<file path="config.mk">
export PLATFORM = asap7
export DESIGN_NAME = multicycle_controller
export DESIGN_NICKNAME = d
export VERILOG_FILES = /design/src/rtl/multicycle_controller_pkg.sv /design/src/rtl/multicycle_controller_alu_decoder.sv /design/src/rtl/multicycle_controller.sv
export SDC_FILE = /design/constraint.sdc
export NUM_CORES = 1
export LEC_CHECK = 0
export BUFFER_PORTS_ARGS = -buffer_cell BUFx2_ASAP7_75t_R
export CAP_MARGIN = 20
export CORE_UTILIZATION = 35
export CORNER = TC
export CTS_CLUSTER_DIAMETER = 15
export CTS_CLUSTER_SIZE = 30
export DETAILED_ROUTE_END_ITERATION = 8
export SYNTH_ARGS = -nofsm -noshare
export SYNTH_HDL_FRONTEND = slang
export SYNTH_SLANG_ARGS = --single-unit
</file>
<file path="constraint.sdc">
# times in ps, capacitances in fF
create_clock -name clk -period 241 [get_ports clk]
set_input_delay 60.25 -clock clk [delete_from_list [all_inputs] [get_ports clk]]
set_output_delay 60.25 -clock clk [all_outputs]
set_load 1 [all_outputs]
</file>
<file path="src/rtl/multicycle_controller_pkg.sv">
// Shared encodings for the multicycle RV32I-subset controller and its datapath muxes.
package multicycle_controller_pkg;

  localparam int unsigned OP_W    = 7;
  localparam int unsigned F3_W    = 3;
  localparam int unsigned RES_W   = 2;
  localparam int unsigned SRC_W   = 2;
  localparam int unsigned IMM_W   = 3;
  localparam int unsigned ALUC_W  = 3;
  localparam int unsigned ALUOP_W = 2;

  // Opcodes handled by the controller
  localparam logic [OP_W-1:0] OP_LW     = 7'b0000011;
  localparam logic [OP_W-1:0] OP_SW     = 7'b0100011;
  localparam logic [OP_W-1:0] OP_R      = 7'b0110011;
  localparam logic [OP_W-1:0] OP_I      = 7'b0010011;
  localparam logic [OP_W-1:0] OP_JAL    = 7'b1101111;
  localparam logic [OP_W-1:0] OP_BRANCH = 7'b1100011;
  localparam logic [OP_W-1:0] OP_LUI    = 7'b0110111;

  // Branch conditions
  localparam logic [F3_W-1:0] F3_BEQ = 3'b000;
  localparam logic [F3_W-1:0] F3_BNE = 3'b001;

  // Controller states (4-bit encoding)
  typedef enum logic [3:0] {
    S_FETCH    = 4'd0,
    S_DECODE   = 4'd1,
    S_MEMADR   = 4'd2,
    S_MEMREAD  = 4'd3,
    S_MEMWRITE = 4'd4,
    S_MEMWB    = 4'd5,
    S_EXECR    = 4'd6,
    S_EXECI    = 4'd7,
    S_ALUWB    = 4'd8,
    S_JAL      = 4'd9,
    S_BRANCH   = 4'd10,
    S_LUI      = 4'd11
  } state_e;

  // Result mux select
  localparam logic [RES_W-1:0] RES_ALUOUT    = 2'b00;
  localparam logic [RES_W-1:0] RES_DATA      = 2'b01;
  localparam logic [RES_W-1:0] RES_ALURESULT = 2'b10;
  localparam logic [RES_W-1:0] RES_IMMEXT    = 2'b11;

  // ALU operand selects
  localparam logic [SRC_W-1:0] SRCA_PC    = 2'b00;
  localparam logic [SRC_W-1:0] SRCA_OLDPC = 2'b01;
  localparam logic [SRC_W-1:0] SRCA_RD1   = 2'b10;
  localparam logic [SRC_W-1:0] SRCB_RD2   = 2'b00;
  localparam logic [SRC_W-1:0] SRCB_IMM   = 2'b01;
  localparam logic [SRC_W-1:0] SRCB_FOUR  = 2'b10;

  // Immediate formats
  localparam logic [IMM_W-1:0] IMM_I = 3'b000;
  localparam logic [IMM_W-1:0] IMM_S = 3'b001;
  localparam logic [IMM_W-1:0] IMM_B = 3'b010;
  localparam logic [IMM_W-1:0] IMM_J = 3'b011;
  localparam logic [IMM_W-1:0] IMM_U = 3'b100;

  // ALU operations
  localparam logic [ALUC_W-1:0] ALU_ADD = 3'b000;
  localparam logic [ALUC_W-1:0] ALU_SUB = 3'b001;
  localparam logic [ALUC_W-1:0] ALU_AND = 3'b010;
  localparam logic [ALUC_W-1:0] ALU_OR  = 3'b011;
  localparam logic [ALUC_W-1:0] ALU_XOR = 3'b100;
  localparam logic [ALUC_W-1:0] ALU_SLT = 3'b101;

  // Coarse ALU operation requested by the FSM
  localparam logic [ALUOP_W-1:0] ALUOP_ADD   = 2'b00;
  localparam logic [ALUOP_W-1:0] ALUOP_SUB   = 2'b01;
  localparam logic [ALUOP_W-1:0] ALUOP_FUNCT = 2'b10;

  // Immediate format implied by the opcode
  function automatic logic [IMM_W-1:0] imm_src_of(input logic [OP_W-1:0] op);
    logic [IMM_W-1:0] imm;
    imm = IMM_I;
    case (op)
      OP_LW, OP_I: imm = IMM_I;
      OP_SW:       imm = IMM_S;
      OP_BRANCH:   imm = IMM_B;
      OP_JAL:      imm = IMM_J;
      OP_LUI:      imm = IMM_U;
      default:     imm = IMM_I;
    endcase
    return imm;
  endfunction

endpackage

</file>
<file path="src/rtl/multicycle_controller_alu_decoder.sv">
// Combinational ALU decoder: coarse alu_op plus instruction fields -> alu_control.
module multicycle_controller_alu_decoder
  import multicycle_controller_pkg::*;
(
  input  logic [ALUOP_W-1:0] alu_op_i,
  input  logic [F3_W-1:0]    funct3_i,
  input  logic               op5_i,
  input  logic               funct7_5_i,
  output logic [ALUC_W-1:0]  alu_control_o
);

  // Map alu_op / funct3 to the ALU operation; only R-type with funct7_5 selects sub
  always_comb begin
    alu_control_o = ALU_ADD;
    case (alu_op_i)
      ALUOP_ADD: alu_control_o = ALU_ADD;
      ALUOP_SUB: alu_control_o = ALU_SUB;
      ALUOP_FUNCT: begin
        case (funct3_i)
          3'b000:  alu_control_o = (op5_i && funct7_5_i) ? ALU_SUB : ALU_ADD;
          3'b010:  alu_control_o = ALU_SLT;
          3'b100:  alu_control_o = ALU_XOR;
          3'b110:  alu_control_o = ALU_OR;
          3'b111:  alu_control_o = ALU_AND;
          default: alu_control_o = ALU_ADD;
        endcase
      end
      default: alu_control_o = ALU_ADD;
    endcase
  end

endmodule

</file>
<file path="src/rtl/multicycle_controller.sv">
// Moore FSM controller sequencing fetch/decode/execute/writeback for the multicycle datapath.
module multicycle_controller
  import multicycle_controller_pkg::*;
(
  input  logic              clk,
  input  logic              rst,
  input  logic [OP_W-1:0]   op,
  input  logic [F3_W-1:0]   funct3,
  input  logic              funct7_5,
  input  logic              zero,
  output logic              pc_write,
  output logic              adr_src,
  output logic              mem_write,
  output logic              ir_write,
  output logic              reg_write,
  output logic [RES_W-1:0]  result_src,
  output logic [SRC_W-1:0]  alu_src_a,
  output logic [SRC_W-1:0]  alu_src_b,
  output logic [IMM_W-1:0]  imm_src,
  output logic [ALUC_W-1:0] alu_control
);

  state_e             state_q, state_d;
  logic [ALUOP_W-1:0] alu_op;
  logic               pc_update;
  logic               branch;
  logic               taken;

  // State register; reset aborts any instruction in flight
  always_ff @(posedge clk) begin
    if (rst) state_q <= S_FETCH;
    else     state_q <= state_d;
  end

  // Next-state and per-state output decode; reset forces every output low
  always_comb begin
    state_d    = S_FETCH;
    adr_src    = 1'b0;
    mem_write  = 1'b0;
    ir_write   = 1'b0;
    reg_write  = 1'b0;
    result_src = RES_ALUOUT;
    alu_src_a  = SRCA_PC;
    alu_src_b  = SRCB_RD2;
    alu_op     = ALUOP_ADD;
    pc_update  = 1'b0;
    branch     = 1'b0;
    imm_src    = imm_src_of(op);

    case (state_q)
      S_FETCH: begin
        state_d    = S_DECODE;
        ir_write   = 1'b1;
        alu_src_b  = SRCB_FOUR;
        result_src = RES_ALURESULT;
        pc_update  = 1'b1;
      end
      S_DECODE: begin
        alu_src_a = SRCA_OLDPC;
        alu_src_b = SRCB_IMM;
        case (op)
          OP_LW, OP_SW: state_d = S_MEMADR;
          OP_R:         state_d = S_EXECR;
          OP_I:         state_d = S_EXECI;
          OP_JAL:       state_d = S_JAL;
          OP_BRANCH:    state_d = S_BRANCH;
          OP_LUI:       state_d = S_LUI;
          default:      state_d = S_FETCH;
        endcase
      end
      S_MEMADR: begin
        state_d   = op[5] ? S_MEMWRITE : S_MEMREAD;
        alu_src_a = SRCA_RD1;
        alu_src_b = SRCB_IMM;
      end
      S_MEMREAD: begin
        state_d = S_MEMWB;
        adr_src = 1'b1;
      end
      S_MEMWRITE: begin
        adr_src   = 1'b1;
        mem_write = 1'b1;
      end
      S_MEMWB: begin
        result_src = RES_DATA;
        reg_write  = 1'b1;
      end
      S_EXECR: begin
        state_d   = S_ALUWB;
        alu_src_a = SRCA_RD1;
        alu_src_b = SRCB_RD2;
        alu_op    = ALUOP_FUNCT;
      end
      S_EXECI: begin
        state_d   = S_ALUWB;
        alu_src_a = SRCA_RD1;
        alu_src_b = SRCB_IMM;
        alu_op    = ALUOP_FUNCT;
      end
      S_ALUWB: begin
        reg_write = 1'b1;
      end
      S_JAL: begin
        state_d   = S_ALUWB;
        alu_src_a = SRCA_OLDPC;
        alu_src_b = SRCB_FOUR;
        pc_update = 1'b1;
      end
      S_BRANCH: begin
        alu_src_a = SRCA_RD1;
        alu_src_b = SRCB_RD2;
        alu_op    = ALUOP_SUB;
        branch    = 1'b1;
      end
      S_LUI: begin
        result_src = RES_IMMEXT;
        reg_write  = 1'b1;
      end
      default: state_d = S_FETCH;
    endcase

    if (rst) begin
      adr_src    = 1'b0;
      mem_write  = 1'b0;
      ir_write   = 1'b0;
      reg_write  = 1'b0;
      result_src = RES_ALUOUT;
      alu_src_a  = SRCA_PC;
      alu_src_b  = SRCB_RD2;
      alu_op     = ALUOP_ADD;
      pc_update  = 1'b0;
      branch     = 1'b0;
      imm_src    = IMM_I;
    end
  end

  // Branch condition follows the live zero flag
  always_comb begin
    taken = 1'b0;
    case (funct3)
      F3_BEQ:  taken = zero;
      F3_BNE:  taken = ~zero;
      default: taken = 1'b0;
    endcase
    pc_write = pc_update | (branch & taken);
  end

  multicycle_controller_alu_decoder u_alu_decoder (
    .alu_op_i      (alu_op),
    .funct3_i      (funct3),
    .op5_i         (op[5]),
    .funct7_5_i    (funct7_5),
    .alu_control_o (alu_control)
  );

endmodule

</file>
==> results of run 1 <==
==> logic make-up (layout without fill, tap and decap cells) <==
logic type,Yosys count,in the layout
xor gates and xnor gates,4,4
and+or+nand+nor,50,50
buffers and inverters,18,85
DFF,4,4
AOI/OAI and AO/OA,20,20
==> layer usage <==
layer	global-route usage (%)	share of wire, %	up-vias
M2	11.6	31	613
M3	15.9	55	64
M7	0	0	-
M6	0	0	0
M1	-	-	476
M5	2.37	4.2	0
M4	2.00	9.2	16
==> final cells by class <==
type / instances / area [µm²]
repair buffers: 68 / 6.39
well taps: 38 / 1.11
flip-flops and latches: 4 / 1.17
multi-input cells: 74 / 7.98
fillers: 164 / 9.78
clock buffers: 3 / 0.219
inverters: 14 / 0.787
==> timing repair <==
action	in CTS	in global routing
gates resized for setup	28	7
endpoints found under the setup margin	16	16
pin swaps	13	9
setup buffers	11	5
cloned	1	0
==> stage by stage <==
step           setup WS, ps  total power, mW  util, %
2_1_floorplan          11.0           0.0418        -
3_3_place_gp          -4.31           0.0566     54.2
3_5_place_dp          -4.52           0.0571     54.2
4_1_cts               -37.6           0.0836     61.6
5_1_grt               -43.9           0.0892     64.3
6_report              -37.8           0.0869     64.3
==> Yosys cell counts <==
library cell / count / area share (%)
NOR2x1: 2 / 1.7
XNOR2x2: 2 / 3.2
INVx2: 3 / 1.7
OR4x1: 2 / 2.0
AND3x1: 17 / 15
OR2x2: 1 / 0.86
OR3x1: 3 / 2.6
XOR2x2: 1 / 1.6
AND2x4: 1 / 1.4
BUFx12f: 1 / 2.6
AND4x1: 5 / 5.0
XNOR2x1: 1 / 1.7
INVx3: 1 / 0.72
NOR2x2: 1 / 1.4
BUFx2: 1 / 0.72
INVx1: 9 / 3.9
AOI21x1: 1 / 1.2
BUFx6f: 1 / 1.4
DFFHQNx1: 4 / 12
BUFx3: 1 / 0.86
NAND2x1: 3 / 2.6
AND3x2: 1 / 1.0
AO22x1: 2 / 2.6
AND2x2: 11 / 9.5
OA211x2: 5 / 5.8
AO21x2: 1 / 1.0
INVx6: 1 / 1.2
AO32x1: 1 / 1.2
OA21x2: 3 / 3.0
AO21x1: 7 / 6.1
AND5x1: 2 / 2.3
AND5x2: 1 / 2.9
==> tightest hold or removal path: cells and delay by family <==
family,cells,cell delay [ps]
simple gates,1,20
buf+inv,1,20
compound gates,1,31
==> worst max-delay path by stage <==
stage,to,slack [ps],cells after the start,start
final,alu_src_b[0],-38,5,state_q[0]$_SDFF_PP0_
after global routing,pc_write,-44,5,state_q[0]$_SDFF_PP0_
after CTS,pc_write,-38,5,state_q[0]$_SDFF_PP0_
after detailed placement,pc_write,-5,6,funct3[0]
after global placement,pc_write,-4,6,funct3[0]
after floorplan,result_src[0],11,5,state_q[3]$_SDFF_PP0_
==> where the power goes <==
| group | switching [mW] | internal (mW) | leakage [nW] | total [mW] |
|---|---|---|---|---|
| Combinational | 0.0178 | 0.0271 | 20.1 | 0.0449 |
| Clock | 0.00838 | 0.0125 | 0.205 | 0.0209 |
| Sequential | 0.000619 | 0.0204 | 0.886 | 0.0210 |
==> results.txt, run 1 <==
Status - complete, but fails checks
Failing checks - setup timing
Hold-fix buffers, CTS - 0
Clk slew on worst S/H paths - 11 ps
GRT overflow - 0
Post-DP Area - 14.9 µm²
Area fraction in compound gates after synthesis - 20.7%
Critical path class - reg2out
Reg-to-Reg End - state_q[1]$_SDFF_PP0_
Largest net degree at the start of global routing - 11
Worst VDD drop - 2.42 mV
Hold endpoint - state_q[2]$_SDFF_PP0_
Synth Register Bits - 4
Crit path buf inv count - 2
Port Buffer Count - 30
Slew HR - 86.4%
Placer Congestion - 0.482
Initial DRC count - 11
Crit-path max cell delay - 65 ps
Post-synthesis net count - 110
Max Slew Vio Count - 0
Simple-gate area share of the yosys netlist - 48.1%
Area Growth Syn to Fin - 74.3%
Hold violation count in the final report - 0
Fin cells - 201
Final instance area - 17.6 µm²
Clock latency on the worst-skew pair - 35 ps
DR vias/cell - 5.82
Biggest regs - state_q x4
DP Cell Count - 181
WL M4 - 26 µm
Setup crit start kind - flip-flop
Worst Hold Class - in2reg
TNS Setup - -357 ps
Most common cell after layout, fill and taps aside - BUFx3
Initial DRT Pass Iterations - 2
Power per standard cell area - 4930 nW/µm²
R2R cell count - 7
Cell Chain, Critical Path - BUFx3, XNOR2x2, AO22x1, AND3x1, BUFx3
Detailed Place HPWL - 217 µm
Max Freq - 3590 MHz
Syn_area_per_cell - 0.105 µm²
Worst Tran Pin Value - 43.6 ps
Hold WS - 85.8 ps
Adder-cell share of the synthesized area - 0%
First-pass GRT wire length - 462 µm
Final WS setup - -37.8 ps
Max-cap check violation count - 0
Largest family of logic cells by synthesized area - simple AND/OR/NAND/NOR gates
Delay-heaviest family, CP - flip-flops
Antenna diode count - 0
Netlist cell types - 32
GR Util All Layers - 6.65%
Hold path depth - 3
Drt drc - 0
Most frequent cells in the layout - 43 x BUFx3, 17 x AND3x1, 17 x BUFx2
RSZ-0062 raised after global routing - yes
Most used cell, CP - BUFx3
HP Start - op[4]
Nets - 179
Clock sinks - 4
Final Critical Period - 279 ps
H-tree levels - 1
Final Cycle Share - 116%
R2R setup slack - 2 ps
Xor/xnor share of the synthesized area - 6.48%
Routed WL per cell - 1.41 µm
Worst Path Max Fanout - 4
Vias - 1,169
Row count - 19
Core area - 27.4 µm²
Post-synthesis cell area - 10.1 µm²
CP required - 181 ps
Chip width - 7.38 µm
Final setup viols - 14
Leak - 21.2 nW
Clock root cell - BUFx2
Crit. End Element - primary output
DRT M2 WL - 88 µm
Clock Tree Buf Depth - 2
Largest Register - state_q
M3 WL - 157 µm
Synth warnings - 1
Gate Count Post-Synth - 96
Number of I/O pins - 31
WL final - 284 µm
Post-route ant nets - 0
RR Startpoint - state_q[0]$_SDFF_PP0_
Fin Clk Skew - 1.79 ps
Die Area - 54.4 µm²
Number of flip-flops under the largest register name - 4
Die Ht - 7.38 µm
Number of global-route vias before repair - 1,145
CTS tree - done
Seq/Total Area, Yosys - 11.5%
Initial core utilization - 36.9%
Critical Path AT - 219 ps
CTS Buf Count - 3
Layout cell share with drive strength beyond 1 - 64.4%
Slowest CP cell - DFFHQNx1
No activity file was read; power rests on OpenSTA's default activity.
==> run 2, diff against run 1 <==
- CORE_ASPECT_RATIO: not set -> 0.7
==> run 2 against run 1 <==
Compared with the run above:
- the run still ends with setup timing unresolved
- wire length shrank 8.8%
- critical endpoint is now pc_write
- via count fell by 4.4%
- clock power is essentially flat
- die area increased by 0.64%
- power shrank 3.5%
- non-clock buffer count fell by 11
- clock skew is 0.34 ps lower
- combinational power shrank 7.6%
==> results.txt, run 2 (synthesized netlist as in run 1, its figures left out) <==
Status - complete, but fails checks
Failing checks - setup timing
Cell Chain, Critical Path - BUFx6f, XNOR2x1, AND3x1, AO21x2, BUFx3
Leak - 18.6 nW
Critical Path AT - 218 ps
Critical path class - reg2out
Hold violation count in the final report - 0
Final Cycle Share - 115%
Area Growth Syn to Fin - 61.7%
Hold-fix buffers, CTS - 0
Clk slew on worst S/H paths - 10 ps
Drt drc - 0
Most frequent cells in the layout - 34 x BUFx3, 18 x BUFx2, 17 x AND3x1
Antenna diode count - 0
GR Util All Layers - 5.95%
CTS tree - done
Die Ht - 6.50 µm
Max Slew Vio Count - 0
Initial DRC count - 20
Worst VDD drop - 0.892 mV
RSZ-0062 raised after global routing - yes
CTS Buf Count - 3
Number of I/O pins - 31
Crit-path max cell delay - 74 ps
Post-DP Area - 14.4 µm²
Number of flip-flops under the largest register name - 4
Layout cell share with drive strength beyond 1 - 63.2%
Biggest regs - state_q x4
Final Critical Period - 278 ps
TNS Setup - -353 ps
Reg power frac - 25.7%
Clock sinks - 4
Detailed Place HPWL - 204 µm
Fin Clk Skew - 1.45 ps
Final instance area - 16.4 µm²
Placer Congestion - 0.482
Slowest CP cell - DFFHQNx2
Slew HR - 86.9%
Post-route ant nets - 0
Routed WL per cell - 1.41 µm
Int Power - 0.0581 mW
Max-cap check violation count - 0
Largest net degree at the start of global routing - 13
Clock Tree Buf Depth - 2
Chip width - 8.43 µm
Nets - 168
CP required - 181 ps
Most common cell after layout, fill and taps aside - BUFx3
Final core utilization - 59.4%
Number of global-route vias before repair - 1,031
Worst Tran Pin Value - 41.8 ps
Clock share of power - 24.8%
DR vias/cell - 6.07
Clock root cell - BUFx2
Largest Register - state_q
Port Buffer Count - 30
Net Switching - 0.0257 mW
Initial DRT Pass Iterations - 2
Vias - 1,117
Core area - 27.5 µm²
Switching part of the total - 30.6%
Power per standard cell area - 5120 nW/µm²
Crit. End Element - primary output
Initial core utilization - 36.8%
Final WS setup - -36.9 ps
Final setup viols - 14
H-tree levels - 1
Row count - 16
Max Freq - 3600 MHz
Hold WS - 82.5 ps
First-pass GRT wire length - 418 µm
Gate power share - 49.5%
Setup crit start kind - flip-flop
Worst Path Max Fanout - 6
GRT overflow - 0
WL final - 259 µm
Clock latency on the worst-skew pair - 35 ps
Worst Hold Class - in2reg
Die Area - 54.8 µm²
[run 2: critical path: cells and delay by family (launching register included)]
family,cells,cell delay [ps]
xor gates and xnor gates,1,19
AOI/OAI and AO/OA,1,25
buffers and inverters,2,45
and+or+nand+nor,1,19
DFF,1,74
[run 2: area by class of cell]
type	count	area, µm²
clock buffer	3	0.219
fill	147	11.2
inverter	14	0.758
multi-input combinational	74	8.03
sequential	4	1.18
tap	32	0.933
timing repair buffer	57	5.23
[run 2: per-layer routing]
metal | wire length, µm | vias to the layer above | part of all wire (%) | global-route usage (%)
M1 | - | 454 | - | -
M6 | 0 | 0 | 0 | 0
M3 | 112 | 77 | 43 | 10.0
M5 | 19 | 0 | 7.3 | 2.44
M7 | 0 | - | 0 | 0
M4 | 31 | 30 | 12 | 2.95
M2 | 95 | 556 | 37 | 14.0
[run 2: what timing repair did]
action / CTS / global route
pin swaps: 8 / 7
gates resized for setup: 16 / 13
setup buffers: 4 / 4
endpoints found under the setup margin: 15 / 16
hold endpoints to repair: 0 / 0
[run 2: path summary, 6_finish.rpt]
check / from / end / slack (ps) / depth (start not counted)
worst max-delay path: state_q[0]$_SDFF_PP0_ / pc_write / -37 / 5
worst min-delay path: op[2] / state_q[0]$_SDFF_PP0_ / 82 / 4
worst max register to register: state_q[1]$_SDFF_PP0_ / state_q[1]$_SDFF_PP0_ / 38 / 6
worst min register to register: state_q[3]$_SDFF_PP0_ / state_q[1]$_SDFF_PP0_ / 98 / 3
[run 2: metrics by stage]
step | cells | power (mW) | setup slack, ps
after floorplan | 96 | 0.0418 | 11.0
after global placement | 173 | 0.0565 | -9.87
after detailed placement | 173 | 0.0567 | -12.3
after CTS | 180 | 0.0809 | -36.4
after global routing | 184 | 0.0870 | -42.5
final | 184 | 0.0838 | -36.9
[run 2: power by group through the flow]
stage	Clock, mW	Sequential [mW]	Combinational (mW)
2_1_floorplan	0	0.0213	0.0204
3_3_place_gp	0	0.0219	0.0347
3_5_place_dp	0	0.0219	0.0348
4_1_cts	0.0208	0.0215	0.0386
5_1_grt	0.0223	0.0216	0.0432
6_report	0.0208	0.0215	0.0415
==> run 3, diff against run 2 <==
- SYNTH_HIERARCHICAL: not set -> 1
- SYNTH_MINIMUM_KEEP_SIZE: not set -> 0
==> run 3 against run 2 <==
Compared with the run above:
- the flow still finishes with violations (setup timing)
- sequential cell count did not move
- area after synthesis is 1.9% higher
- clock power barely moved
- synthesized cell count rose by 2.1%
- critical path type unchanged
- critical endpoint is now alu_control[0]
==> results.txt, run 3 <==
Syn_area_per_cell - 0.105 µm²
CTS tree - done
TNS Setup - -509 ps
Status - complete, but fails checks
Post-synthesis net count - 112
Row count - 16
RSZ-0062 raised after global routing - yes
Clock latency on the worst-skew pair - 35 ps
Number of global-route vias before repair - 1,053
CP required - 181 ps
HP Start - op[5]
Clk slew on worst S/H paths - 11 ps
Area leader, netlist - AND3x1
Final Cycle Share - 121%
Top_reg_cell synth - DFFHQNx1
Nets - 168
Max-cap check violation count - 0
Worst Path Max Fanout - 4
Post-synthesis cell area - 10.3 µm²
Core area - 27.8 µm²
WL final - 258 µm
Layout cell share with drive strength beyond 1 - 62.5%
Drt drc - 0
Clock Tree Buf Depth - 2
Final WS setup - -50.4 ps
Reg-to-Reg End - state_q[3]$_SDFF_PP0_
Biggest regs - state_q x4
Failing checks - setup timing
Hold violation count in the final report - 0
Fillers - 164
Cell Chain, Critical Path - NOR2x1, AND3x4, NOR2x2, AND2x2, AO22x2, BUFx3
H-tree levels - 1
R2R cell count - 5
Routed WL per cell - 1.40 µm
Gate Count Post-Synth - 98
Most common cell in the netlist - AND3x1
Hold endpoint - state_q[1]$_SDFF_PP0_
Largest Register - state_q
Max Slew Vio Count - 0
Worst Tran Pin Value - 55.4 ps
Power per standard cell area - 5110 nW/µm²
Critical Path AT - 231 ps
Worst Hold Class - in2reg
First-pass GRT wire length - 428 µm
Slowest CP cell - DFFHQNx1
GR Util All Layers - 5.99%
Initial core utilization - 37.1%
Max Freq - 3430 MHz
GRT overflow - 0
Post-route ant nets - 0
CTS Buf Count - 3
Clock root cell - BUFx2
Setup crit start kind - flip-flop
Post-DP Area - 15.3 µm²
Most common cell after layout, fill and taps aside - BUFx3
Post-synth ARST share - 0%
Critical path class - reg2out
Final instance area - 16.1 µm²
Netlist cell types - 29
Chip width - 8.49 µm
Crit. End Element - primary output
R2R setup slack - 19 ps
Area contributors post-synth - AND3x1 17%, DFFHQNx1 11%, AND2x2 11%
Initial DRC count - 30
Register area - 1.17 µm²
Largest net degree at the start of global routing - 11
Synth warnings - 33
RR Startpoint - state_q[3]$_SDFF_PP0_
Antenna diode count - 0
Area of the multi-input gates - 8.25 µm²
Worst VDD drop - 1.10 mV
Most frequent cells in the layout - 35 x BUFx3, 21 x BUFx2, 20 x AND3x1
Number of flip-flops under the largest register name - 4
Area Growth Syn to Fin - 56.3%
Final Critical Period - 291 ps
Hold-fix buffers, CTS - 0
Commonest cells post-synth - 20 x AND3x1, 13 x AND2x2, 12 x INVx1, 7 x OA211x2, 5 x AO21x1
Vias - 1,086
Seq/Total Area, Yosys - 11.3%
Final setup viols - 14
DR vias/cell - 5.90
DP Cell Count - 178
Slew HR - 82.7%
Crit-path max cell delay - 64 ps
Leak - 18.2 nW
Detailed Place HPWL - 220 µm
Hold path depth - 4
Clock sinks - 4
Initial DRT Pass Iterations - 2
Fin cells - 184
Synth Register Bits - 4
Placer Congestion - 0.498
Die Area - 55.5 µm²
Post-synth top area share - 17.0%
Fin Clk Skew - 1.81 ps
Die Ht - 6.54 µm
Number of I/O pins - 31
Port Buffer Count - 30
[run 3: cell families (layout without fill, tap and decap cells)]
logic type | after synthesis | count (layout) | synth area share [%]
AOI/OAI and AO/OA | 21 | 21 | 25.5
xor gates and xnor gates | 4 | 4 | 6.36
buffers and inverters | 19 | 73 | 11.9
DFF | 4 | 4 | 11.3
and+or+nand+nor | 50 | 50 | 45.0
[run 3: critical path, delay by kind of cell (launching register included)]
| family | cells | cell delay [ps] |
|---|---|---|
| and+or+nand+nor | 4 | 94 |
| DFF | 1 | 64 |
| AOI/OAI and AO/OA | 1 | 20 |
| buffers and inverters | 1 | 16 |
[run 3: layout make-up]
cell class / count / share of cell area (%)
multi-input cells: 75 / 51.2
flip-flops and latches: 4 / 7.24
inverters: 14 / 4.52
well taps: 32 / 5.79
repair buffers: 56 / 29.9
clock buffers: 3 / 1.36
[run 3: worst max path at each step]
| stage | from | endpoint | cells after the start | slack, ps |
|---|---|---|---|---|
| floorplan | state_q[3]$_SDFF_PP0_ | alu_control[0] | 7 | -7 |
| global placement | rst | alu_control[0] | 7 | -22 |
| detailed placement | rst | alu_control[0] | 7 | -24 |
| CTS | state_q[1]$_SDFF_PP0_ | alu_control[0] | 6 | -50 |
| global route | state_q[1]$_SDFF_PP0_ | alu_control[0] | 6 | -57 |
| finish | state_q[1]$_SDFF_PP0_ | alu_control[0] | 6 | -50 |
[run 3: timing repair]
item	in CTS	in global routing
resized for setup	15	1
pin swaps	6	0
gates cloned	0	0
setup buffers	3	0
endpoints found under the setup margin	15	14
[run 3: power by group]
part / switching [mW] / leakage, nW / total (mW) / internal (mW)
Combinational: 0.0164 / 17.1 / 0.0402 / 0.0237
Clock: 0.00808 / 0.205 / 0.0206 / 0.0125
Sequential: 0.000960 / 0.886 / 0.0215 / 0.0206
Total: 0.0255 / 18.2 / 0.0823 / 0.0568
[run 3: stage by stage]
| stage | power, mW | hold WS (ps) | worst slack, ps | utilization (%) |
|---|---|---|---|---|
| after floorplan | 0.0424 | 89.4 | -7.08 | - |
| after global placement | 0.0588 | 121 | -22.2 | 55.0 |
| after detailed placement | 0.0591 | 121 | -24.2 | 55.0 |
| after CTS | 0.0822 | 83.1 | -49.8 | 58.0 |
| after global routing | 0.0856 | 84.2 | -56.6 | 58.0 |
| final | 0.0823 | 82.9 | -50.4 | 58.0 |
[run 3: layer usage]
layer	GRT usage, %	routed length, µm	vias up
M1	-	-	458
M5	2.91	11	0
M3	11.7	120	63
M6	0	0	0
M7	0	0	-
M2	12.5	99	548
M4	2.26	26	17
